This design was run with a modified .lib file in place of the original IHP SG13G2 PDK's. Gate delays, capacitances and power were changed (see the excerpt below), so these are not the results of the original IHP SG13G2. The PDK's .lef, .gds and wire RC files are unchanged.

==> src/rtl/ls_pkg.sv <==
// Shared types and constants for the load/store writeback stage.
//   op_t    : instruction operation code as presented by RegBlock
//   state_t : sequencing state of ls_writeback_unit
package ls_pkg;

  localparam int unsigned DWIDTH = 32;
  localparam int unsigned RWIDTH = 6;

  typedef enum logic [1:0] {
    OP_ALU   = 2'b00,
    OP_LOAD  = 2'b01,
    OP_STORE = 2'b10,
    OP_NOP   = 2'b11
  } op_t;

  typedef enum logic [1:0] {
    S_IDLE,
    S_MEM,
    S_WB
  } state_t;

  function automatic logic is_mem_op(input op_t o);
    return (o == OP_LOAD) || (o == OP_STORE);
  endfunction

endpackage

==> src/rtl/ls_timeout_ctr.sv <==
// Memory-access watchdog counter.
//   clk, rst_n : clock, asynchronous active-low reset
//   clear      : restart counting from zero (takes priority over enable)
//   enable     : advance by one this cycle
//   expired    : count has reached TIMEOUT-1
module ls_timeout_ctr #(
  parameter int unsigned TIMEOUT = 16
) (
  input  logic clk,
  input  logic rst_n,
  input  logic clear,
  input  logic enable,
  output logic expired
);

  localparam int unsigned CW = (TIMEOUT > 1) ? $clog2(TIMEOUT) : 1;

  logic [CW-1:0] count;

  always_ff @(posedge clk or negedge rst_n) begin
    if (!rst_n) begin
      count <= '0;
    end else if (clear) begin
      count <= '0;
    end else if (enable) begin
      count <= count + 1'b1;
    end
  end

  assign expired = (count == CW'(TIMEOUT - 1));

endmodule

==> src/rtl/ls_writeback_unit.sv <==
// Load/store and writeback stage downstream of RegBlock.
//   in_valid/in_ready        : upstream handshake; ready only while idle
//   op, alu_result,
//   store_data, rd_in        : instruction fields captured on accept
//   mem_req/mem_we/mem_addr/
//   mem_wdata/mem_rdata/
//   mem_ack                  : data-memory request/acknowledge port
//   we, rd, wd               : register-file write port back into RegBlock
//   err_misalign             : pulse for an unaligned LOAD/STORE
//   err_timeout              : pulse when mem_ack never arrived
module ls_writeback_unit
  import ls_pkg::*;
#(
  parameter int unsigned DWIDTH  = ls_pkg::DWIDTH,
  parameter int unsigned RWIDTH  = ls_pkg::RWIDTH,
  parameter int unsigned TIMEOUT = 16
) (
  input  logic              clk,
  input  logic              rst_n,
  input  logic              in_valid,
  output logic              in_ready,
  input  logic [1:0]        op,
  input  logic [DWIDTH-1:0] alu_result,
  input  logic [DWIDTH-1:0] store_data,
  input  logic [RWIDTH-1:0] rd_in,
  output logic              mem_req,
  output logic              mem_we,
  output logic [DWIDTH-1:0] mem_addr,
  output logic [DWIDTH-1:0] mem_wdata,
  input  logic [DWIDTH-1:0] mem_rdata,
  input  logic              mem_ack,
  output logic              we,
  output logic [RWIDTH-1:0] rd,
  output logic [DWIDTH-1:0] wd,
  output logic              err_misalign,
  output logic              err_timeout
);

  state_t state_q, state_d;
  op_t    op_in;
  logic   accept;
  logic   aligned;
  logic   start_mem;
  logic   ctr_enable;
  logic   ctr_expired;

  logic              mem_req_d, mem_we_d;
  logic [DWIDTH-1:0] mem_addr_d, mem_wdata_d, wd_d;
  logic [RWIDTH-1:0] rd_d;
  logic              err_misalign_d, err_timeout_d;

  assign op_in     = op_t'(op);
  assign in_ready  = (state_q == S_IDLE);
  assign accept    = in_valid && in_ready;
  assign aligned   = (alu_result[1:0] == 2'b00);
  assign start_mem = accept && is_mem_op(op_in) && aligned;
  // Stalls only while waiting; an ack this cycle ends the access anyway.
  assign ctr_enable = (state_q == S_MEM) && !mem_ack;

  ls_timeout_ctr #(
    .TIMEOUT (TIMEOUT)
  ) u_timeout_ctr (
    .clk     (clk),
    .rst_n   (rst_n),
    .clear   (start_mem),
    .enable  (ctr_enable),
    .expired (ctr_expired)
  );

  // State register
  always_ff @(posedge clk or negedge rst_n) begin
    if (!rst_n) begin
      state_q <= S_IDLE;
    end else begin
      state_q <= state_d;
    end
  end

  // Next-state logic
  always_comb begin
    state_d = state_q;
    case (state_q)
      S_IDLE: begin
        if (accept) begin
          if (op_in == OP_ALU) begin
            state_d = S_WB;
          end else if (start_mem) begin
            state_d = S_MEM;
          end
        end
      end
      S_MEM: begin
        // ack beats a simultaneous timeout
        if (mem_ack) begin
          state_d = mem_we ? S_IDLE : S_WB;
        end else if (ctr_expired) begin
          state_d = S_IDLE;
        end
      end
      S_WB:    state_d = S_IDLE;
      default: state_d = S_IDLE;
    endcase
  end

  // Output logic: next values of the registered outputs
  always_comb begin
    mem_req_d      = mem_req;
    mem_we_d       = mem_we;
    mem_addr_d     = mem_addr;
    mem_wdata_d    = mem_wdata;
    wd_d           = wd;
    rd_d           = rd;
    err_misalign_d = 1'b0;
    err_timeout_d  = 1'b0;
    case (state_q)
      S_IDLE: begin
        if (accept) begin
          if (op_in == OP_ALU) begin
            wd_d = alu_result;
            rd_d = rd_in;
          end else if (is_mem_op(op_in)) begin
            if (!aligned) begin
              err_misalign_d = 1'b1;
            end else begin
              mem_req_d   = 1'b1;
              mem_we_d    = (op_in == OP_STORE);
              mem_addr_d  = alu_result;
              mem_wdata_d = store_data;
              if (op_in == OP_LOAD) begin
                rd_d = rd_in;
              end
            end
          end
        end
      end
      S_MEM: begin
        if (mem_ack) begin
          mem_req_d = 1'b0;
          if (!mem_we) begin
            wd_d = mem_rdata;
          end
        end else if (ctr_expired) begin
          mem_req_d     = 1'b0;
          err_timeout_d = 1'b1;
        end
      end
      default: ;
    endcase
  end

  always_ff @(posedge clk or negedge rst_n) begin
    if (!rst_n) begin
      mem_req      <= 1'b0;
      mem_we       <= 1'b0;
      mem_addr     <= '0;
      mem_wdata    <= '0;
      wd           <= '0;
      rd           <= '0;
      err_misalign <= 1'b0;
      err_timeout  <= 1'b0;
    end else begin
      mem_req      <= mem_req_d;
      mem_we       <= mem_we_d;
      mem_addr     <= mem_addr_d;
      mem_wdata    <= mem_wdata_d;
      wd           <= wd_d;
      rd           <= rd_d;
      err_misalign <= err_misalign_d;
      err_timeout  <= err_timeout_d;
    end
  end

  // Register 0 is hardwired; never write it.
  assign we = (state_q == S_WB) && (rd != '0);

endmodule

==> config.mk <==
export PLATFORM = ihp-sg13g2
export DESIGN_NAME = ls_writeback_unit
export DESIGN_NICKNAME = d
export VERILOG_FILES = /design/src/rtl/ls_pkg.sv /design/src/rtl/ls_timeout_ctr.sv /design/src/rtl/ls_writeback_unit.sv
export SDC_FILE = /design/constraint.sdc
export NUM_CORES = 1
export LEC_CHECK = 0
export ABC_CLOCK_PERIOD_IN_PS = 2100
export BUFFER_PORTS_ARGS = -buffer_cell sg13g2_buf_2
export CAP_MARGIN = 20
export CORE_MARGIN = 30
export CORE_UTILIZATION = 45
export CTS_CLUSTER_DIAMETER = 200
export DETAILED_ROUTE_END_ITERATION = 6
export GPL_ROUTABILITY_DRIVEN = 0
export LIB_FILES = /design/modified/sg13g2_stdcell_typ_1p20V_25C.lib
export PLACE_DENSITY = 0.87
export SLEW_MARGIN = 20
export SYNTH_ARGS = -nofsm -noshare
export SYNTH_HDL_FRONTEND = slang
export SYNTH_SLANG_ARGS = --single-unit
export TNS_END_PERCENT = 5
==> constraint.sdc <==
create_clock -name clk -period 2.1 [get_ports clk]
set_input_delay 0.42 -clock clk [delete_from_list [all_inputs] [get_ports clk]]
set_output_delay 0.42 -clock clk [all_outputs]
set_load 0.05 [all_outputs]
==> ihp-sg13g2_excerpts/config.mk <==
# Some lines of ihp-sg13g2/config.mk
# A value set with ?= is a default, which the design's own settings replace.
export DONT_USE_CELLS += \
sg13g2_lgcp_1 \
sg13g2_sighold \
sg13g2_slgcp_1 \
sg13g2_dfrbp_2
export IO_PLACER_V ?= Metal2
export IO_PLACER_H ?= Metal3
export MIN_ROUTING_LAYER    ?= Metal2
export MAX_ROUTING_LAYER    ?= Metal5
==> ihp-sg13g2_excerpts/tech.lef <==
# Some lines of ihp-sg13g2/lef/sg13g2_tech.lef
LAYER Metal1
  TYPE ROUTING ;
  DIRECTION HORIZONTAL ;
  PITCH 0.42 ;
  WIDTH 0.16 ;
END Metal1
LAYER Metal2
  TYPE ROUTING ;
  DIRECTION VERTICAL ;
  PITCH 0.48 ;
  WIDTH 0.20 ;
END Metal2
LAYER Metal3
  TYPE ROUTING ;
  DIRECTION HORIZONTAL ;
  PITCH 0.42 ;
  WIDTH 0.20 ;
END Metal3
LAYER Metal4
  TYPE ROUTING ;
  DIRECTION VERTICAL ;
  PITCH 0.48 ;
  WIDTH 0.20 ;
END Metal4
LAYER Metal5
  TYPE ROUTING ;
  DIRECTION HORIZONTAL ;
  PITCH 0.42 ;
  WIDTH 0.20 ;
END Metal5
# Some lines of ihp-sg13g2/lef/sg13g2_stdcell.lef
SITE CoreSite
  CLASS CORE ;
  SIZE 0.48 BY 3.78 ;
END CoreSite
==> ihp-sg13g2_excerpts/setRC.tcl <==
# Some lines of ihp-sg13g2/setRC.tcl
# Resistance in kohm and capacitance in pF, per um of wire. Final timing uses extracted values instead.
set_layer_rc -layer Metal2 -resistance 2.53519E-03 -capacitance 1.69121E-04
set_layer_rc -layer Metal3 -resistance 1.54329E-03 -capacitance 1.82832E-04
set_layer_rc -layer Metal4 -resistance 6.31424E-04 -capacitance 1.66454E-04
set_layer_rc -layer Metal5 -resistance 6.84051E-04 -capacitance 8.57431E-05
set_wire_rc -signal -resistance 2.07259E-03 -capacitance 1.73072E-04
set_wire_rc -clock -resistance 2.48603E-03 -capacitance 1.44812E-04
==> ihp-sg13g2_excerpts/modified/cells.lib <==
/* modified .lib: these are not the original PDK's values */
/* An excerpt, not the whole library; the values are the modified ones that the flow read. Cells:
   for some kinds of gate, the type with the most instances after synthesis of run 1. Some cells of
   the worst setup path after layout of run 1 are included. Delay tables are given for some arcs of
   that path, cut to the rows and columns near its slews and loads. Where several tables fit an
   arc's edges, the slowest sets its delay; tables that set no delay on this path are left out.
   Further tables are examples, with their first few index points only. Everything else is left out.
   */
/* /design/modified/sg13g2_stdcell_typ_1p20V_25C.lib (modified) */
library (sg13g2_stdcell_typ_1p20V_25C) {
  delay_model : table_lookup;
  capacitive_load_unit (1,pf);
  leakage_power_unit : "1pW";
  time_unit : "1ns";
  voltage_unit : "1V";
  input_threshold_pct_fall : 50;
  input_threshold_pct_rise : 50;
  nom_voltage : 1.2;
  output_threshold_pct_fall : 50;
  output_threshold_pct_rise : 50;
  slew_lower_threshold_pct_fall : 20;
  slew_lower_threshold_pct_rise : 20;
  slew_upper_threshold_pct_fall : 80;
  slew_upper_threshold_pct_rise : 80;
  power_lut_template (POWER_7x7ds1) {
    variable_1 : input_transition_time;
    variable_2 : total_output_net_capacitance;
  }
  lu_table_template (TIMING_DELAY_7x7ds1) {
    variable_1 : input_net_transition;
    variable_2 : total_output_net_capacitance;
  }
  power_lut_template (passive_POWER_7x1ds1) {
    variable_1 : input_transition_time;
  }
  cell (sg13g2_a21oi_1) {
    area : 9.072;
    cell_leakage_power : 190.032;
    pin (Y) {
      direction : "output";
      function : "!((A1*A2)+B1)";
      max_capacitance : 0.3;
      timing () {
        related_pin : "A1";
        timing_sense : negative_unate;
        timing_type : combinational;
        cell_rise (TIMING_DELAY_7x7ds1) {
          index_1 ("0.0186, 0.0966");
          index_2 ("0.001, 0.0234");
          values ( \
            "0.064267, 0.244823", \
            "0.0995275, 0.289292" \
          );
        }
      }
    }
    pin (A1) {
      direction : "input";
      capacitance : 0.00382768;
    }
    pin (A2) {
      direction : "input";
      capacitance : 0.00387285;
    }
    pin (B1) {
      direction : "input";
      capacitance : 0.00365543;
    }
  }
  cell (sg13g2_and2_1) {
    area : 9.072;
    cell_leakage_power : 110.088;
    pin (X) {
      direction : "output";
      function : "(A*B)";
      max_capacitance : 0.3;
      timing () {
        related_pin : "A";
        timing_sense : positive_unate;
        timing_type : combinational;
        cell_rise (TIMING_DELAY_7x7ds1) {
          index_1 ("0.0186, 0.0966");
          index_2 ("0.001, 0.0234, 0.039");
          values ( \
            "0.125965, 0.256656, 0.339691", \
            "0.187126, 0.319665, 0.402557" \
          );
        }
      }
    }
    pin (A) {
      direction : "input";
      capacitance : 0.00272054;
    }
    pin (B) {
      direction : "input";
      capacitance : 0.00271365;
    }
  }
  cell (sg13g2_buf_1) {
    area : 7.2576;
    pin (X) {
      direction : "output";
      function : "A";
      max_capacitance : 0.3;
      timing () {
        related_pin : "A";
        timing_sense : positive_unate;
        timing_type : combinational;
        cell_rise (TIMING_DELAY_7x7ds1) {
          index_1 ("0.0186, 0.0966, 0.174");
          index_2 ("0.039, 0.0648, 0.108, 0.18");
          values ( \
            "0.200203, 0.290832, 0.442221, 0.694535", \
            "0.243023, 0.333509, 0.48513, 0.737322", \
            "0.270072, 0.360712, 0.51213, 0.764703" \
          );
        }
      }
    }
    pin (A) {
      direction : "input";
      capacitance : 0.00215022;
    }
  }
  cell (sg13g2_buf_16) {
    area : 45.36;
    cell_leakage_power : 1842.57;
    pin (X) {
      direction : "output";
      function : "A";
      max_capacitance : 4.8;
      internal_power () {
        related_pin : "A";
        rise_power (POWER_7x7ds1) {
          index_1 ("0.0186, 0.0966");
          index_2 ("0.001, 0.3744, 0.624");
          values ( \
            "0.0673877, 0.0749913, 0.0754981", \
            "0.066328, 0.0716056, 0.0733571" \
          );
        }
      }
    }
    pin (A) {
      direction : "input";
      capacitance : 0.0161974;
    }
  }
  cell (sg13g2_buf_2) {
    area : 9.072;
    pin (X) {
      direction : "output";
      function : "A";
      max_capacitance : 0.6;
      timing () {
        related_pin : "A";
        timing_sense : positive_unate;
        timing_type : combinational;
        cell_rise (TIMING_DELAY_7x7ds1) {
          index_1 ("0.0966, 0.174, 0.3294");
          index_2 ("0.0468, 0.078, 0.1296");
          values ( \
            "0.207551, 0.262634, 0.35323", \
            "0.239941, 0.295108, 0.385816", \
            "0.289443, 0.343713, 0.433892" \
          );
        }
      }
    }
    pin (A) {
      direction : "input";
      capacitance : 0.0024883;
    }
  }
  cell (sg13g2_dfrbpq_1) {
    area : 48.9888;
    cell_leakage_power : 633.04;
    pin (Q) {
      direction : "output";
      function : "IQ";
      max_capacitance : 0.3;
      timing () {
        related_pin : "CLK";
        timing_sense : non_unate;
        timing_type : rising_edge;
        cell_rise (TIMING_DELAY_7x7ds1) {
          index_1 ("0.0186, 0.0966, 0.174");
          index_2 ("0.001, 0.0234");
          values ( \
            "0.273546, 0.387723", \
            "0.339295, 0.454479", \
            "0.384216, 0.499188" \
          );
        }
      }
    }
    pin (CLK) {
      direction : "input";
      capacitance : 0.00252041;
      internal_power () {
        rise_power (passive_POWER_7x1ds1) {
          index_1 ("0.0186, 0.0966");
          values ( \
            "0.00927931, 0.00895482" \
          );
        }
      }
    }
    pin (D) {
      direction : "input";
      capacitance : 0.00129185;
    }
    pin (RESET_B) {
      direction : "input";
      capacitance : 0.00462886;
    }
    ff (IQ,IQN) {
      clear : "RESET_B'";
      clocked_on : "CLK";
      next_state : "D";
    }
  }
  cell (sg13g2_inv_1) {
    area : 5.4432;
    cell_leakage_power : 81.2741;
    pin (Y) {
      direction : "output";
      function : "!(A)";
      max_capacitance : 0.3;
      timing () {
        related_pin : "A";
        timing_sense : negative_unate;
        timing_type : combinational;
        cell_rise (TIMING_DELAY_7x7ds1) {
          index_1 ("0.0186, 0.0966");
          index_2 ("0.001, 0.0234");
          values ( \
            "0.0331092, 0.136684", \
            "0.0641318, 0.20508" \
          );
        }
      }
    }
    pin (A) {
      direction : "input";
      capacitance : 0.0030395;
    }
  }
  cell (sg13g2_mux2_1) {
    area : 18.144;
    cell_leakage_power : 332.558;
    pin (X) {
      direction : "output";
      function : "(!S*A0)+(S*A1)";
      max_capacitance : 0.3;
      timing () {
        related_pin : "A1";
        timing_sense : positive_unate;
        timing_type : combinational;
        cell_fall (TIMING_DELAY_7x7ds1) {
          index_1 ("0.0186, 0.0966");
          index_2 ("0.001, 0.0234, 0.039");
          values ( \
            "0.187197, 0.331512, 0.40392", \
            "0.248343, 0.394563, 0.467348" \
          );
        }
      }
      timing () {
        related_pin : "S";
        timing_sense : negative_unate;
        timing_type : combinational;
        when : "(A0 * !A1)";
        cell_fall (TIMING_DELAY_7x7ds1) {
          index_1 ("0.174, 0.3294, 0.6408");
          index_2 ("0.001, 0.0234, 0.039");
          values ( \
            "0.373003, 0.500165, 0.570413", \
            "0.431899, 0.559243, 0.629298", \
            "0.518045, 0.645434, 0.715673" \
          );
        }
      }
      internal_power () {
        related_pin : "S";
        rise_power (POWER_7x7ds1) {
          index_1 ("0.0186, 0.0966, 0.174");
          index_2 ("0.001, 0.0234");
          values ( \
            "0.00571837, 0.00595814", \
            "0.00566082, 0.00588844", \
            "0.00564116, 0.00582418" \
          );
        }
      }
    }
    pin (A0) {
      direction : "input";
      capacitance : 0.00328105;
    }
    pin (A1) {
      direction : "input";
      capacitance : 0.00340384;
    }
    pin (S) {
      direction : "input";
      capacitance : 0.00595937;
    }
  }
  cell (sg13g2_nand3_1) {
    area : 9.072;
    cell_leakage_power : 101.134;
    pin (Y) {
      direction : "output";
      function : "!(A*B*C)";
      max_capacitance : 0.3;
      timing () {
        related_pin : "A";
        timing_sense : negative_unate;
        timing_type : combinational;
        cell_rise (TIMING_DELAY_7x7ds1) {
          index_1 ("0.0186, 0.0966");
          index_2 ("0.001, 0.0234, 0.039");
          values ( \
            "0.0307423, 0.107265, 0.159151", \
            "0.059153, 0.158842, 0.212396" \
          );
        }
      }
    }
    pin (A) {
      direction : "input";
      capacitance : 0.00331174;
    }
    pin (B) {
      direction : "input";
      capacitance : 0.00346091;
    }
    pin (C) {
      direction : "input";
      capacitance : 0.00342605;
    }
  }
  cell (sg13g2_nor2_1) {
    area : 7.2576;
    cell_leakage_power : 66.3388;
    pin (Y) {
      direction : "output";
      function : "!(A+B)";
      max_capacitance : 0.3;
      timing () {
        related_pin : "A";
        timing_sense : negative_unate;
        timing_type : combinational;
        cell_rise (TIMING_DELAY_7x7ds1) {
          index_1 ("0.0186, 0.0966, 0.174");
          index_2 ("0.001, 0.0234, 0.039");
          values ( \
            "0.0486596, 0.200584, 0.304727", \
            "0.0761083, 0.236686, 0.34118", \
            "0.0910229, 0.268187, 0.374014" \
          );
        }
      }
    }
    pin (A) {
      direction : "input";
      capacitance : 0.00316231;
    }
    pin (B) {
      direction : "input";
      capacitance : 0.00303582;
    }
  }
  cell (sg13g2_o21ai_1) {
    area : 9.072;
    cell_leakage_power : 183.628;
    pin (Y) {
      direction : "output";
      function : "!((A1+A2)*B1)";
      max_capacitance : 0.3;
      timing () {
        related_pin : "A1";
        timing_sense : negative_unate;
        timing_type : combinational;
        cell_rise (TIMING_DELAY_7x7ds1) {
          index_1 ("0.0186, 0.0966");
          index_2 ("0.001, 0.0234, 0.039");
          values ( \
            "0.117641, 0.393584, 0.582532", \
            "0.167813, 0.450616, 0.640063" \
          );
        }
      }
    }
    pin (A1) {
      direction : "input";
      capacitance : 0.00380985;
    }
    pin (A2) {
      direction : "input";
      capacitance : 0.00377488;
    }
    pin (B1) {
      direction : "input";
      capacitance : 0.00362688;
    }
  }
  cell (sg13g2_or2_1) {
    area : 9.072;
    cell_leakage_power : 135.576;
    pin (X) {
      direction : "output";
      function : "(A+B)";
      max_capacitance : 0.3;
      timing () {
        related_pin : "A";
        timing_sense : positive_unate;
        timing_type : combinational;
        cell_rise (TIMING_DELAY_7x7ds1) {
          index_1 ("0.0186, 0.0966");
          index_2 ("0.001, 0.0234");
          values ( \
            "0.100333, 0.217767", \
            "0.166484, 0.28485" \
          );
        }
      }
    }
    pin (A) {
      direction : "input";
      capacitance : 0.00278969;
    }
    pin (B) {
      direction : "input";
      capacitance : 0.00259575;
    }
  }
  cell (sg13g2_xor2_1) {
    area : 14.5152;
    cell_leakage_power : 147.854;
    pin (X) {
      direction : "output";
      function : "(A^B)";
      max_capacitance : 0.3;
      timing () {
        related_pin : "A";
        timing_sense : non_unate;
        timing_type : combinational;
        cell_rise (TIMING_DELAY_7x7ds1) {
          index_1 ("0.0186, 0.0966");
          index_2 ("0.001, 0.0234, 0.039");
          values ( \
            "0.0757568, 0.24596, 0.362533", \
            "0.112668, 0.288659, 0.405611" \
          );
        }
      }
    }
    pin (A) {
      direction : "input";
      capacitance : 0.00769866;
    }
    pin (B) {
      direction : "input";
      capacitance : 0.00688172;
    }
  }
}
# results with the modified .lib
Word level (Yosys, flattened, before mapping):

Index checks and enable logic that the tools add are counted.

* register bits after elaboration: 112
* bits in latches: 0
* memory bits (writable): 0
* bits in read-only memories: 0
* input port bits: 108
* output and inout port bits: 108
* word-level logic and storage cells: 80
* memories: 0

* add/sub/neg operators: 1
* $mul: 0
* divide/modulo/power cells: 0
* magnitude comparators: 0
* eq/ne operators: 14
* shift-type cells: 0
* mux-type cells: 33
* bitwise operators: 1
* reduce and logical (&&, ||, !) cells: 21

Operator list (count)
* $mux 32: 4
* $pmux 32 s2: 1
* $mux 6: 4
* $reduce_and 5->1: 3
* $mux 1: 14
* $mux 2: 6
* $reduce_bool 2->1: 5
* $mux 4: 2
* $ne 2x1->1 const B: 4
* $logic_not 2->1: 3
* $ne 2x2->1 const B: 3
* $reduce_and 6->1: 1
* $reduce_bool 6->1: 1
* $logic_and 1x1->1: 5
* $add 4x1->4 const B: 1
* $eq 2x1->1 const B: 2
* $eq 2x2->1 const B: 2
* $eq 4x4->1 const B: 1
* $pmux 2 s2: 1
* $ne 3x1->1 const B: 1
* $ne 3x3->1 const B: 1
* $reduce_and 3->1: 1
* $pmux 1 s2: 1
* $logic_not 1->1: 1
* 2 further kinds: 2

Depth between registers and ports, before layout:

Gate-level depths: netlist of run 1.

* word-level depth: 8
* depth in mapped cells: 7
* depth with buffers taken out: 4

Hierarchy:

From an unflattened synthesis of run 1, not the netlist that was laid out.

* cells, all modules: 307
* area total of the unflattened synthesis: 8585.7 um^2

Modules (own cells, without submodules)
* ls_writeback_unit: times used 1, cells each 291, area each 8261.0 um^2, seq. area each 5290.8 um^2
* ls_timeout_ctr: times used 1, cells each 16, area each 324.8 um^2, seq. area each 196.0 um^2

Worst setup path before layout of run 1:

OpenSTA, ideal clock, no wires.

* path kind: flip-flop to flip-flop
* from: register state_q[0]
* to: register mem_addr[10]
* setup time: 239 ps
* arrival time: 1706 ps
* required time: 1861 ps
* path slack: 156 ps
* stages on the path, launching flop included: 8
* buffers on the path: 3
* period minus slack after synthesis: 1944 ps
* path through: dfrbpq_1 buf_16 nor2_2 nand3_1 or2_1 buf_8 buf_16 mux2_1

* cells in the longest elaborated chain, start to end: 3

RTL lines
* start: declaration: RTL line ls_writeback_unit.sv:39 `state_t state_q, state_d;`
* start signal: assignment: RTL line ls_writeback_unit.sv:75 `state_q <= state_d;`
* $logic_not 2->1 *: RTL line ls_writeback_unit.sv:53 `assign in_ready = (state_q == S_IDLE);`
* net in_ready: RTL line ls_writeback_unit.sv:21 `output logic in_ready,`
* $logic_and 1x1->1: RTL line ls_writeback_unit.sv:54 `assign accept = in_valid && in_ready;`
* $reduce_and 5->1 (no source line) *
* end signal: assignment: RTL line ls_writeback_unit.sv:164 `mem_addr <= mem_addr_d;`
* end: declaration: RTL line ls_writeback_unit.sv:28 `output logic [DWIDTH-1:0] mem_addr,`

Mark *: on every way through the listed nets, which the timed path passes. The rest lies on a longest branch.
A chain may end at the register's enable or synchronous reset.

Worst setup path after layout of run 1:

* from: register state_q[0]
* to: register wd[19]

* cells in the longest elaborated chain, start to end: 4
* elaborated cells between the ends (all ways): 10
* classes of those cells: eq/ne (5); mux (1); reduce/logical (4)

RTL lines
* $logic_not 2->1: RTL line ls_writeback_unit.sv:53, ls_writeback_unit.sv:115
* $logic_and 1x1->1: RTL line ls_writeback_unit.sv:54
* $ne 2x1->1 (no source line)
* $reduce_and 5->1 (no source line)
* end signal: assignment: RTL line ls_writeback_unit.sv:166 `wd <= wd_d;`
* end: declaration: RTL line ls_writeback_unit.sv:34 `output logic [DWIDTH-1:0] wd,`

Several ways; a longest one is shown, not always the timed one.

Use of the excerpt's cells after synthesis of run 1:

Instances and area
* mux2_1: count 132, total area 2395.0 um^2
* dfrbpq_1: count 112, total area 5486.7 um^2
* buf_16: count 8, total area 362.9 um^2
* inv_1: count 7, total area 38.1 um^2
* a21oi_1: count 6, total area 54.4 um^2
* and2_1: count 6, total area 54.4 um^2
* nor2_1: count 5, total area 36.3 um^2
* nand3_1: count 4, total area 36.3 um^2
* buf_1: count 4, total area 29.0 um^2
* xor2_1: count 3, total area 43.5 um^2
* or2_1: count 2, total area 18.1 um^2
* o21ai_1: count 1, total area 9.1 um^2
* types not in the excerpt (9): count 19, total area 255.8 um^2
* total: count 309, total area 8819.8 um^2

Slew, load and delay along the final worst setup path of run 1:

Loads are pin plus wire capacitance. Wire resistance can move a delay away from a plain table lookup.

* path kind: flip-flop to flip-flop
* launch clock arrival: 0.3683 ns

Arcs
* dfrbpq_1: arc CLK -> Q, edge in and out rise -> rise, wire delay to the input 0.0000 ns, input transition 0.0377 ns, fanout 5, load capacitance 0.0233 pF, cell delay 0.4036 ns, output arrival 0.7719 ns
* buf_2: arc A -> X, edge in and out rise -> rise, wire delay to the input 0.0002 ns, input transition 0.1763 ns, fanout 7, load capacitance 0.0505 pF, cell delay 0.2464 ns, output arrival 1.0185 ns
* buf_1: arc A -> X, edge in and out rise -> rise, wire delay to the input 0.0013 ns, input transition 0.1396 ns, fanout 8, load capacitance 0.0661 pF, cell delay 0.3527 ns, output arrival 1.3725 ns
* mux2_1: arc S -> X, edge in and out rise -> fall, wire delay to the input 0.0009 ns, input transition 0.3439 ns, fanout 1, load capacitance 0.0053 pF, cell delay 0.4605 ns, output arrival 1.8338 ns
* mux2_1: arc A1 -> X, edge in and out fall -> fall, wire delay to the input 0.0000 ns, input transition 0.0786 ns, fanout 1, load capacitance 0.0044 pF, cell delay 0.2564 ns, output arrival 2.0903 ns

* arrival time: 2.0903 ns
* required time: 2.2451 ns
* path slack: 0.1548 ns

# results with the modified .lib
==> reports/metrics.csv, run 1 <==
stage;metric;value;unit
route;Metal3 wire len;10200;um
die;IO Pins;216;
pwr;Switch Pwr;0.00227;W
die;Die ar.;40000;um^2
grt;vias in the first global route;3677;
die;tap cells;0;
grt;Metal3 Use GR;12.0;%
critical_path;type of the worst setup path;flop to flop;
cells_and_area;Area Growth Syn to Fin;29.8;%
clock_network;setup repair bufs after CTS;0;
pwr;leak pwr;678;nW
clock_network;root buffer cell;buf_8;
sta;headroom to the max-slew limit;86.3;%
grt;first-pass GRT wire length;30600;um
run;maxcap violations;0;
sta;Slew Viols, Final;0;
synth;Syn Inst Count;309;
grt;Metal4 usage;0;%
clock_network;H-tree level count;4;
grt;pin count of the biggest net entering global routing;17;
route;wl on Metal2;11500;um
pwr;Reg power frac;47.9;%
clock_network;clock slew at reported path FFs;40;ps
pwr;final total power;0.00706;W
pwr;switching share of power;32.2;%
route;Metal4 routed WL;316;um
critical_path;startpoint types;flop;
synth;Distinct cells, synth;21;
route;DR vias/cell;5.76;
critical_path;Worst EP required;2250;ps
sta;RSZ-0062 raised after global routing;no;
clock_network;Num CTS Buffers;17;
min_path;hold path start;in_valid;
synth;Seq/Total Area, Yosys;62.2;%
synth;Syn Area/Cell;28.5;um^2
route;drt initial violations;157;
synth;mapped cell area;8820;um^2
run_status;status;complete, but fails checks;
grt;antenna violations before repair;0;
placement;DP Area;10700;um^2
sta;Worst Tran Pin Value;344;ps
cells_and_area;commonest non-fill, non-tap cells in the layout;buf_2, mux2_1, dfrbpq_1, buf_1, buf_16;
synth;Ys Warns;1;
pwr;Pwr per Cell Area;617;nW/um^2
clock_network;Max Root-Sink Buffers;2;
die;Starting Density;46.4;%
route;DRT Wirelength;22000;um
route;via count;3297;
grt;grt ovf;0;
pwr;Pint;0.00479;W
critical_path;worst setup path start;state_q[0];
route;wire length per cell;38.4;um
sta;crit path time final;1950;ps
die;die height;200;um
sta;Setup-failing EPs final;0;
cells_and_area;ratio of cells with drive above 1 in the final layout;44.1;%
route;DR DRC count;0;
run_status;failing checks;fanout limit;
critical_path;CP max-delay cell;mux2_1;
cells_and_area;post-route cell area;11400;um^2
placement;PortBufs;215;
pwr;clock share of power;22.7;%
pwr;Gate power share;29.4;%
die;core area;19000;um^2
critical_path;crit-path max FO;8;
route;Pre-Repair DR Iteration Count;6;
critical_path;RR Startpoint;state_q[0];
sta;fin crit share;92.6;%
synth;Synthesized Nets;417;
clock_network;Clock Sinks;112;
clock_network;CTS Hold Bufs;0;
grt;global routing usage on Metal2;17.2;%
critical_path;Worst Path Arrival;2090;ps
clock_network;Worst-Skew Late Latency;370;ps
critical_path;CP Buf/Inv Count;2;
critical_path;Critical Path, Cell by Cell;buf_2 -> buf_1 -> mux2_1 -> mux2_1;
critical_path;CP delay by family, top;multiplexers;
grt;Most Crowded Layer GR;Metal2;
grt;GR Util All Layers;7.16;%
cells_and_area;commonest non-fill, non-tap cell in the layout;buf_2;
sta;skew final;3.96;ps
critical_path;CP max stage delay;460;ps
pwr;VDD IR-drop max;5.32;mV
min_path;worst hold-check path type;primary input to flop;
critical_path;crit end category;flop;
cells_and_area;Final nets;682;
die;Cell Rows;36;
cells_and_area;Antenna Cells;0;
sta;max-fanout violation count;1;
clock_network;CTS tree;built;
synth;flops & latches, synth;112;
sta;f_max;514;MHz
die;Die X;200;um
placement;DP Wirelength;18600;um
critical_path;CP dominant cell by count;mux2_1;
sta;final hold vios;0;
route;post-route ant nets;0;
## path summary, 6_finish.rpt
kind                           endpoint  slack [ps]  cells past startpoint
max reg2reg                      wd[19]         150                      4
min                        err_misalign         320                      3
max in group asynchronous  err_misalign         950                      3
max                              wd[19]         150                      4
min reg2reg                 mem_addr[1]         530                      1
min in group asynchronous  mem_wdata[7]         450                      1
## synthesized netlist by cell type
cell type | n | area [um^2]
mux2_1 | 132 | 2400
dfrbpq_1 | 112 | 5490
buf_16 | 8 | 363
inv_1 | 7 | 38.1
a21oi_1 | 6 | 54.4
and2_1 | 6 | 54.4
nor2_1 | 5 | 36.3
buf_1 | 4 | 29.0
buf_8 | 4 | 94.3
nand3_1 | 4 | 36.3
nand2b_1 | 3 | 27.2
nand4_1 | 3 | 32.7
xor2_1 | 3 | 43.5
nor3_1 | 2 | 18.1
nor4_1 | 2 | 21.8
or2_1 | 2 | 18.1
xnor2_1 | 2 | 29.0
a21oi_2 | 1 | 14.5
nand2_1 | 1 | 7.26
nor2_2 | 1 | 10.9
o21ai_1 | 1 | 9.07
## cell families (layout without fill, tap and decap cells)
| kind of cell | Yosys count | in the layout | synth area share (%) |
|---|---|---|---|
| mux | 132 | 132 | 27.2 |
| flops | 112 | 112 | 62.2 |
| simple gates | 29 | 29 | 2.98 |
| buf+inv | 23 | 286 | 5.95 |
| compound gates | 8 | 8 | 0.885 |
| xor+xnor | 5 | 5 | 0.823 |
## worst register-to-register path, delay by kind of cell (launching register included)
kind | cells | stage delay (ps)
buf+inv | 2 | 600
flops | 1 | 400
mux | 2 | 720
## area by class of cell
| cell class | instances | area, um^2 |
|---|---|---|
| multi-input combinational | 174 | 2810 |
| inverter | 7 | 38.1 |
| clock buffer | 17 | 749 |
| fill | 919 | 7560 |
| sequential | 112 | 5490 |
| timing repair buffer | 262 | 2360 |
## flip-flops by register name, summed over array words and instances (netlist names)
name / count
err_misalign: 1
err_timeout: 1
mem_addr: 32
mem_req: 1
mem_wdata: 32
mem_we: 1
rd: 6
state_q: 2
u_timeout_ctr.count: 4
wd: 32
## through the flow
stage / utilization (%) / hold slack [ps] / setup WS [ps] / std cells / setup TNS (ps)
6_report: 60.2 / 315 / 155 / 572 / 0
3_3_place_gp: 56.3 / 507 / 35.6 / 555 / 0
4_1_cts: 60.2 / 300 / 93.9 / 572 / 0
5_1_grt: 60.2 / 325 / 33.3 / 572 / 0
3_5_place_dp: 56.3 / 507 / -19.5 / 555 / -42.8
2_1_floorplan: - / 486 / 156 / 309 / 0
## power by group through the flow
stage          registers [W]  clock network [W]  logic, W
2_1_floorplan        0.00440                  0  0.000354
3_3_place_gp         0.00339                  0   0.00207
3_5_place_dp         0.00341                  0   0.00210
4_1_cts              0.00339            0.00163   0.00210
5_1_grt              0.00344            0.00170   0.00218
6_report             0.00338            0.00160   0.00207
## routing by layer
metal	part of all wire [%]	vias up
Metal4	1.4	0
Metal3	46	52
Metal2	52	1535
Metal5	0	-
Metal1	-	1710
## what timing repair did
action | in CTS | in global routing
resized for setup | 0 | 2
setup endpoints to repair | 0 | 4
endpoints found under the hold margin | 0 | 0
Power figures use the tool's default switching activity.
==> run 2, diff against run 1 <==
--- a/config.mk
+++ b/config.mk
@@ -5,7 +5,7 @@
 export SDC_FILE = /design/constraint.sdc
 export NUM_CORES = 1
 export LEC_CHECK = 0
-export ABC_CLOCK_PERIOD_IN_PS = 2100
+export ABC_CLOCK_PERIOD_IN_PS = 1800
 export BUFFER_PORTS_ARGS = -buffer_cell sg13g2_buf_2
 export CAP_MARGIN = 20
 export CORE_MARGIN = 30
==> constraint.sdc (replaced) <==
create_clock -name clk -period 1.8 [get_ports clk]
set_input_delay 0.36 -clock clk [delete_from_list [all_inputs] [get_ports clk]]
set_output_delay 0.36 -clock clk [all_outputs]
set_load 0.05 [all_outputs]
# results with the modified .lib
==> run 2 against run 1 <==
Net effect:
- the flow still finishes with violations (fanout limit)
- combinational power is 18% higher
- critical path type is now flop to primary output
- design area is 3.7% higher
- register-to-register slack worse by 80 ps
- non-clock buffer count increased by 17
- worst hold slack gained 7.1 ps
- clock skew increased by 1.9 ps
==> reports/metrics.csv, run 2 (synthesized netlist as in run 1, its figures left out) <==
stage;metric;value;unit;change
cells_and_area;Filler cells;880;;-4.2%
critical_path;type of the worst setup path;flop to primary output;;
grt;first-pass GRT wire length;31300;um;+2.3%
pwr;Pint;0.00569;W;+19%
grt;pin count of the biggest net entering global routing;17;;unchanged
pwr;Reg power frac;47.1;%;-0.8 points
die;Starting Density;46.4;%;unchanged
sta;fin crit share;96.8;%;
sta;Slew Viols, Final;0;;unchanged
grt;antenna violations before repair;0;;unchanged
pwr;clock share of power;23.7;%;+1.0 points
sta;WHS;322;ps;+7.07 ps
route;wire length per cell;37.0;um;-3.6%
pwr;Gate power share;29.2;%;-0.2 points
cells_and_area;ratio of cells with drive above 1 in the final layout;44.5;%;+0.48 points
die;Die X;200;um;unchanged
die;Cell Rows;36;;unchanged
clock_network;root buffer cell;buf_8;;
min_path;worst hold-check path type;primary input to flop;;
sta;f_max;574;MHz;
critical_path;crit-path max FO;6;;-2
pwr;Switch Pwr;0.00270;W;+19%
route;post-route ant nets;0;;unchanged
cells_and_area;Area Growth Syn to Fin;34.6;%;
route;DR DRC count;0;;unchanged
critical_path;startpoint types;flop;;
pwr;switching share of power;32.2;%;-0.051 points
route;DRT Wirelength;22400;um;+1.7%
sta;headroom to the max-slew limit;90.3;%;+4.0 points
sta;final hold vios;0;;unchanged
cells_and_area;commonest non-fill, non-tap cell in the layout;buf_2;;
grt;Metal3 Use GR;11.1;%;-0.85 points
clock_network;CTS tree;built;;
die;Die ar.;40000;um^2;unchanged
sta;skew final;5.82;ps;+1.86 ps
sta;max-fanout violation count;1;;unchanged
clock_network;Max Root-Sink Buffers;2;;unchanged
critical_path;crit end category;primary output;;
grt;global routing usage on Metal2;18.9;%;+1.7 points
grt;grt ovf;0;;unchanged
grt;GR Util All Layers;7.32;%;+0.16 points
clock_network;Num CTS Buffers;17;;unchanged
run_status;status;complete, but fails checks;;
clock_network;Clock Sinks;112;;unchanged
cells_and_area;Antenna Cells;0;;unchanged
pwr;VDD IR-drop max;7.11;mV;+34%
clock_network;H-tree level count;4;;unchanged
sta;RSZ-0062 raised after global routing;yes;;
placement;Post-Place Setup Slack;-105;ps;-85.3 ps
run;maxcap violations;0;;unchanged
route;Pre-Repair DR Iteration Count;4;;-2
sta;Worst Tran Pin Value;243;ps;-101 ps
run_status;failing checks;fanout limit;;
sta;Setup-failing EPs final;0;;unchanged
sta;Worst Slack Setup Final;57.2;ps;-97.6 ps
clock_network;Worst-Skew Late Latency;380;ps;about the same
critical_path;Worst EP required;1440;ps;-810 ps
cells_and_area;biggest regs;mem_addr (32), mem_wdata (32), wd (32);;
clock_network;clock slew at reported path FFs;40;ps;about the same
die;tap cells;0;;unchanged
pwr;Pwr per Cell Area;707;nW/um^2;+15%
grt;Metal4 usage;0.0889;%;+0.089 points
placement;PortBufs;215;;unchanged
die;core area;19000;um^2;unchanged
grt;vias in the first global route;3787;;+3.0%
route;via count;3365;;+2.1%
route;DR vias/cell;5.57;;-3.3%
sta;crit path time final;1740;ps;
pwr;leak pwr;658;nW;-2.9%
critical_path;Worst Path Arrival;1380;ps;-710 ps
cells_and_area;commonest non-fill, non-tap cells in the layout;buf_2, mux2_1, dfrbpq_1, buf_1, buf_4;;
die;die height;200;um;unchanged
cells_and_area;Final nets;699;;+2.5%
grt;Most Crowded Layer GR;Metal2;;
die;IO Pins;216;;unchanged
placement;DP Wirelength;19100;um;+2.6%
route;drt initial violations;158;;+0.64%
[run 2: cell count changes in the layout (fill, tap and decap cells not counted), sizes merged]
cell | previous run | this run
buf | 279 | 311
[run 2: cell type report]
| type | instances | area (um^2) | share of cell area [%] |
|---|---|---|---|
| multi-input cells | 174 | 2820 | 23.7 |
| flip-flops and latches | 112 | 5490 | 46.2 |
| repair buffers | 279 | 2670 | 22.5 |
| inverters | 7 | 38.1 | 0.321 |
| clock buffers | 32 | 858 | 7.23 |
[run 2: metrics by stage]
step	util [%]	instance area, um^2	TNS, ps	cells	power [W]
after CTS	62.3	11800	0	603	0.00848
after floorplan	-	8820	-8820	309	0.00554
final	62.5	11900	0	604	0.00839
after global placement	57.7	11000	-603	571	0.00641
after detailed placement	57.7	11000	-3220	571	0.00647
after global routing	62.5	11900	-324	604	0.00871
[run 2: path summary, 6_finish.rpt]
kind	startpoint	to	slack [ps]	cells after the start
setup / recovery	state_q[0]	we	60	4
hold / removal	store_data[2]	mem_wdata[2]	320	2
setup reg to reg	state_q[0]	mem_wdata[15]	70	6
hold reg to reg	mem_addr[1]	mem_addr[1]	520	1
max in group asynchronous	rst_n	mem_addr[13]	830	4
min in group asynchronous	rst_n	mem_wdata[0]	380	1
[run 2: what timing repair did]
item,in CTS,in global routing
setup endpoints to repair,3,42
resized for setup,4,2
setup buffers,0,1
endpoints found under the hold margin,0,0
pin swaps,0,1
hold buffers,0,0
[run 2: critical path: stages (launching register included)]
cell and delay [ps]:
dfrbpq_2 380, buf_4 160, nand2b_1 130, a21oi_1 130, buf_4 210
[run 2: power by group through the flow]
| stage | logic, W | clock network, W | registers [W] |
|---|---|---|---|
| 6_report | 0.00245 | 0.00199 | 0.00395 |
| 5_1_grt | 0.00258 | 0.00211 | 0.00402 |
| 4_1_cts | 0.00249 | 0.00202 | 0.00397 |
| 3_5_place_dp | 0.00248 | 0 | 0.00399 |
| 3_3_place_gp | 0.00245 | 0 | 0.00396 |
| 2_1_floorplan | 0.000414 | 0 | 0.00513 |
[run 2: layer usage]
layer,vias up,routed length [um]
Metal3,29,9540
Metal5,-,0
Metal2,1570,12600
Metal4,0,257
Metal1,1766,-
==> run 3, diff against run 2 <==
==> constraint.sdc (replaced) <==
create_clock -name clk -period 1.8 [get_ports clk]
set_input_delay 0.36 -clock clk [delete_from_list [all_inputs] [get_ports clk]]
set_output_delay 0.36 -clock clk [all_outputs]
set_load 0.1 [all_outputs]
# results with the modified .lib
==> run 3 against run 2 <==
Net effect:
- critical path type is now flop to flop
- design area up 1.4%
- setup slack got worse by 2.7 ps
- flip-flop and latch count did not move
- via count grew 0.48%
- critical endpoint is now wd[0]
- first-iteration DRC count is 17% higher
- sequential share of layout area is 0.65 points lower
- wire length is 0.13% lower
- power is 16% higher
- non-clock buffer count up 5
- clock power is essentially flat
- the run still ends with fanout limit unresolved
==> reports/metrics.csv, run 3 (synthesized netlist as in run 1, its figures left out) <==
stage;metric;value;unit;change
cells_and_area;Final nets;704;;+0.72%
die;IO Pins;216;;unchanged
placement;PortBufs;215;;unchanged
route;DRT Wirelength;22300;um;-0.13%
critical_path;startpoint types;flop;;
run_status;status;complete, but fails checks;;
die;tap cells;0;;unchanged
clock_network;CTS tree;built;;
sta;final hold vios;0;;unchanged
sta;max-fanout violation count;1;;unchanged
die;Die X;200;um;unchanged
route;DR vias/cell;5.55;;-0.35%
grt;GR Util All Layers;7.35;%;+0.022 points
critical_path;crit-path max FO;8;;+2
cells_and_area;biggest regs;mem_addr (32), mem_wdata (32), wd (32);;
sta;RSZ-0062 raised after global routing;yes;;
cells_and_area;Filler cells;882;;+0.23%
min_path;Worst Hold Path Cells;3;;+1
critical_path;FF-to-FF path depth;6;;unchanged
cells_and_area;Layout Utilization;63.4;%;+0.90 points
cells_and_area;commonest non-fill, non-tap cell in the layout;buf_2;;
route;wire length per cell;36.7;um;-0.95%
grt;first-pass GRT wire length;31400;um;+0.30%
route;post-route ant nets;0;;unchanged
sta;Worst Tran Pin Value;298;ps;+55.1 ps
pwr;VDD IR-drop max;5.26;mV;-26%
route;drt initial violations;185;;+17%
critical_path;type of the worst setup path;flop to flop;;
pwr;leak pwr;654;nW;-0.72%
sta;crit path time final;1750;ps;+2.71 ps
sta;skew final;5.27;ps;-0.548 ps
cells_and_area;Antenna Cells;0;;unchanged
sta;final setup TNS;0;ps;unchanged
die;die height;200;um;unchanged
critical_path;Worst Path Arrival;1890;ps;+510 ps
run;maxcap violations;0;;unchanged
clock_network;Num CTS Buffers;17;;unchanged
sta;fin crit share;97.0;%;+0.15 points
grt;pin count of the biggest net entering global routing;17;;unchanged
placement;DP Wirelength;18700;um;-2.0%
route;Pre-Repair DR Iteration Count;4;;unchanged
cells_and_area;post-route cell area;12000;um^2;+1.4%
grt;grt ovf;0;;unchanged
cells_and_area;commonest non-fill, non-tap cells in the layout;buf_2, mux2_1, dfrbpq_1, buf_1, buf_16;;
die;core area;19000;um^2;unchanged
cells_and_area;Area Growth Syn to Fin;36.6;%;
die;Die ar.;40000;um^2;unchanged
route;DR DRC count;0;;unchanged
die;Cell Rows;36;;unchanged
clock_network;CTS Hold Bufs;0;;unchanged
sta;Setup-failing EPs final;0;;unchanged
clock_network;H-tree level count;4;;unchanged
sta;f_max;573;MHz;-0.16%
run_status;failing checks;fanout limit;;
min_path;worst hold-check path type;primary input to flop;;
critical_path;crit end category;flop;;
sta;headroom to the max-slew limit;88.1;%;-2.2 points
sta;Slew Viols, Final;0;;unchanged
grt;vias in the first global route;3786;;-0.026%
grt;antenna violations before repair;0;;unchanged
clock_network;clock slew at reported path FFs;40;ps;about the same
route;via count;3381;;+0.48%
pwr;Pwr per Cell Area;810;nW/um^2;+15%
pwr;final total power;0.00975;W;+16%
clock_network;Worst-Skew Late Latency;370;ps;about the same
placement;DP Area;11100;um^2;+1.1%
cells_and_area;ratio of cells with drive above 1 in the final layout;44.7;%;+0.13 points
die;Starting Density;46.4;%;unchanged
clock_network;root buffer cell;buf_8;;
clock_network;Max Root-Sink Buffers;2;;unchanged
clock_network;Clock Sinks;112;;unchanged
critical_path;Worst EP required;1940;ps;+500 ps
[run 3: power by group]
part / total, W / internal (W) / switching [W]
Sequential: 0.00395 / 0.00366 / 0.000282
Combinational: 0.00382 / 0.000740 / 0.00308
Clock: 0.00199 / 0.00132 / 0.000675
[run 3: final timing paths]
kind | endpoint | slack, ps | from
worst min-delay path | mem_we | 310 | in_valid
worst max-delay path | wd[0] | 50 | state_q[0]
min in group asynchronous | wd[1] | 430 | rst_n
max in group asynchronous | wd[15] | 880 | rst_n
worst max register to register | wd[0] | 50 | state_q[0]
worst min register to register | mem_addr[1] | 530 | mem_addr[1]
[run 3: repair_timing]
action | 4_1_cts | 5_1_grt
setup endpoints to repair | 11 | 41
pin swaps | 0 | 4
gates resized for setup | 3 | 6
setup buffers | 0 | 5
[run 3: cell type report]
class / instances / area (um^2) / share of cell area (%)
Timing Repair Buffer: 284 / 2840 / 23.6
Multi-Input combinational cell: 174 / 2820 / 23.4
Sequential cell: 112 / 5490 / 45.6
Inverter: 7 / 38.1 / 0.316
Clock buffer: 32 / 858 / 7.13
[run 3: critical path, cell delays in order, from the launching register on]
cell and delay, ps:
dfrbpq_2 380, nor2_2 90, nand3_1 170, a21oi_2 270, buf_16 180, buf_16 110, mux2_1 310
[run 3: through the flow]
| stage | hold WS (ps) | setup WS (ps) | instances |
|---|---|---|---|
| finish | 313 | 54.5 | 609 |
| global route | 297 | -30.6 | 609 |
| CTS | 289 | 5.47 | 604 |
| detailed placement | 505 | -208 | 572 |
| global placement | 497 | -127 | 572 |
| floorplan | 486 | -355 | 309 |
[run 3: metal layers]
layer / routed length (um) / vias up / GRT usage (%) / share of wire [%]
Metal1: - / 1772 / - / -
Metal2: 13000 / 1586 / 19.4 / 58
Metal3: 9230 / 23 / 10.9 / 41
Metal4: 104 / 0 / 0 / 0.47
Metal5: 0 / - / 0 / 0
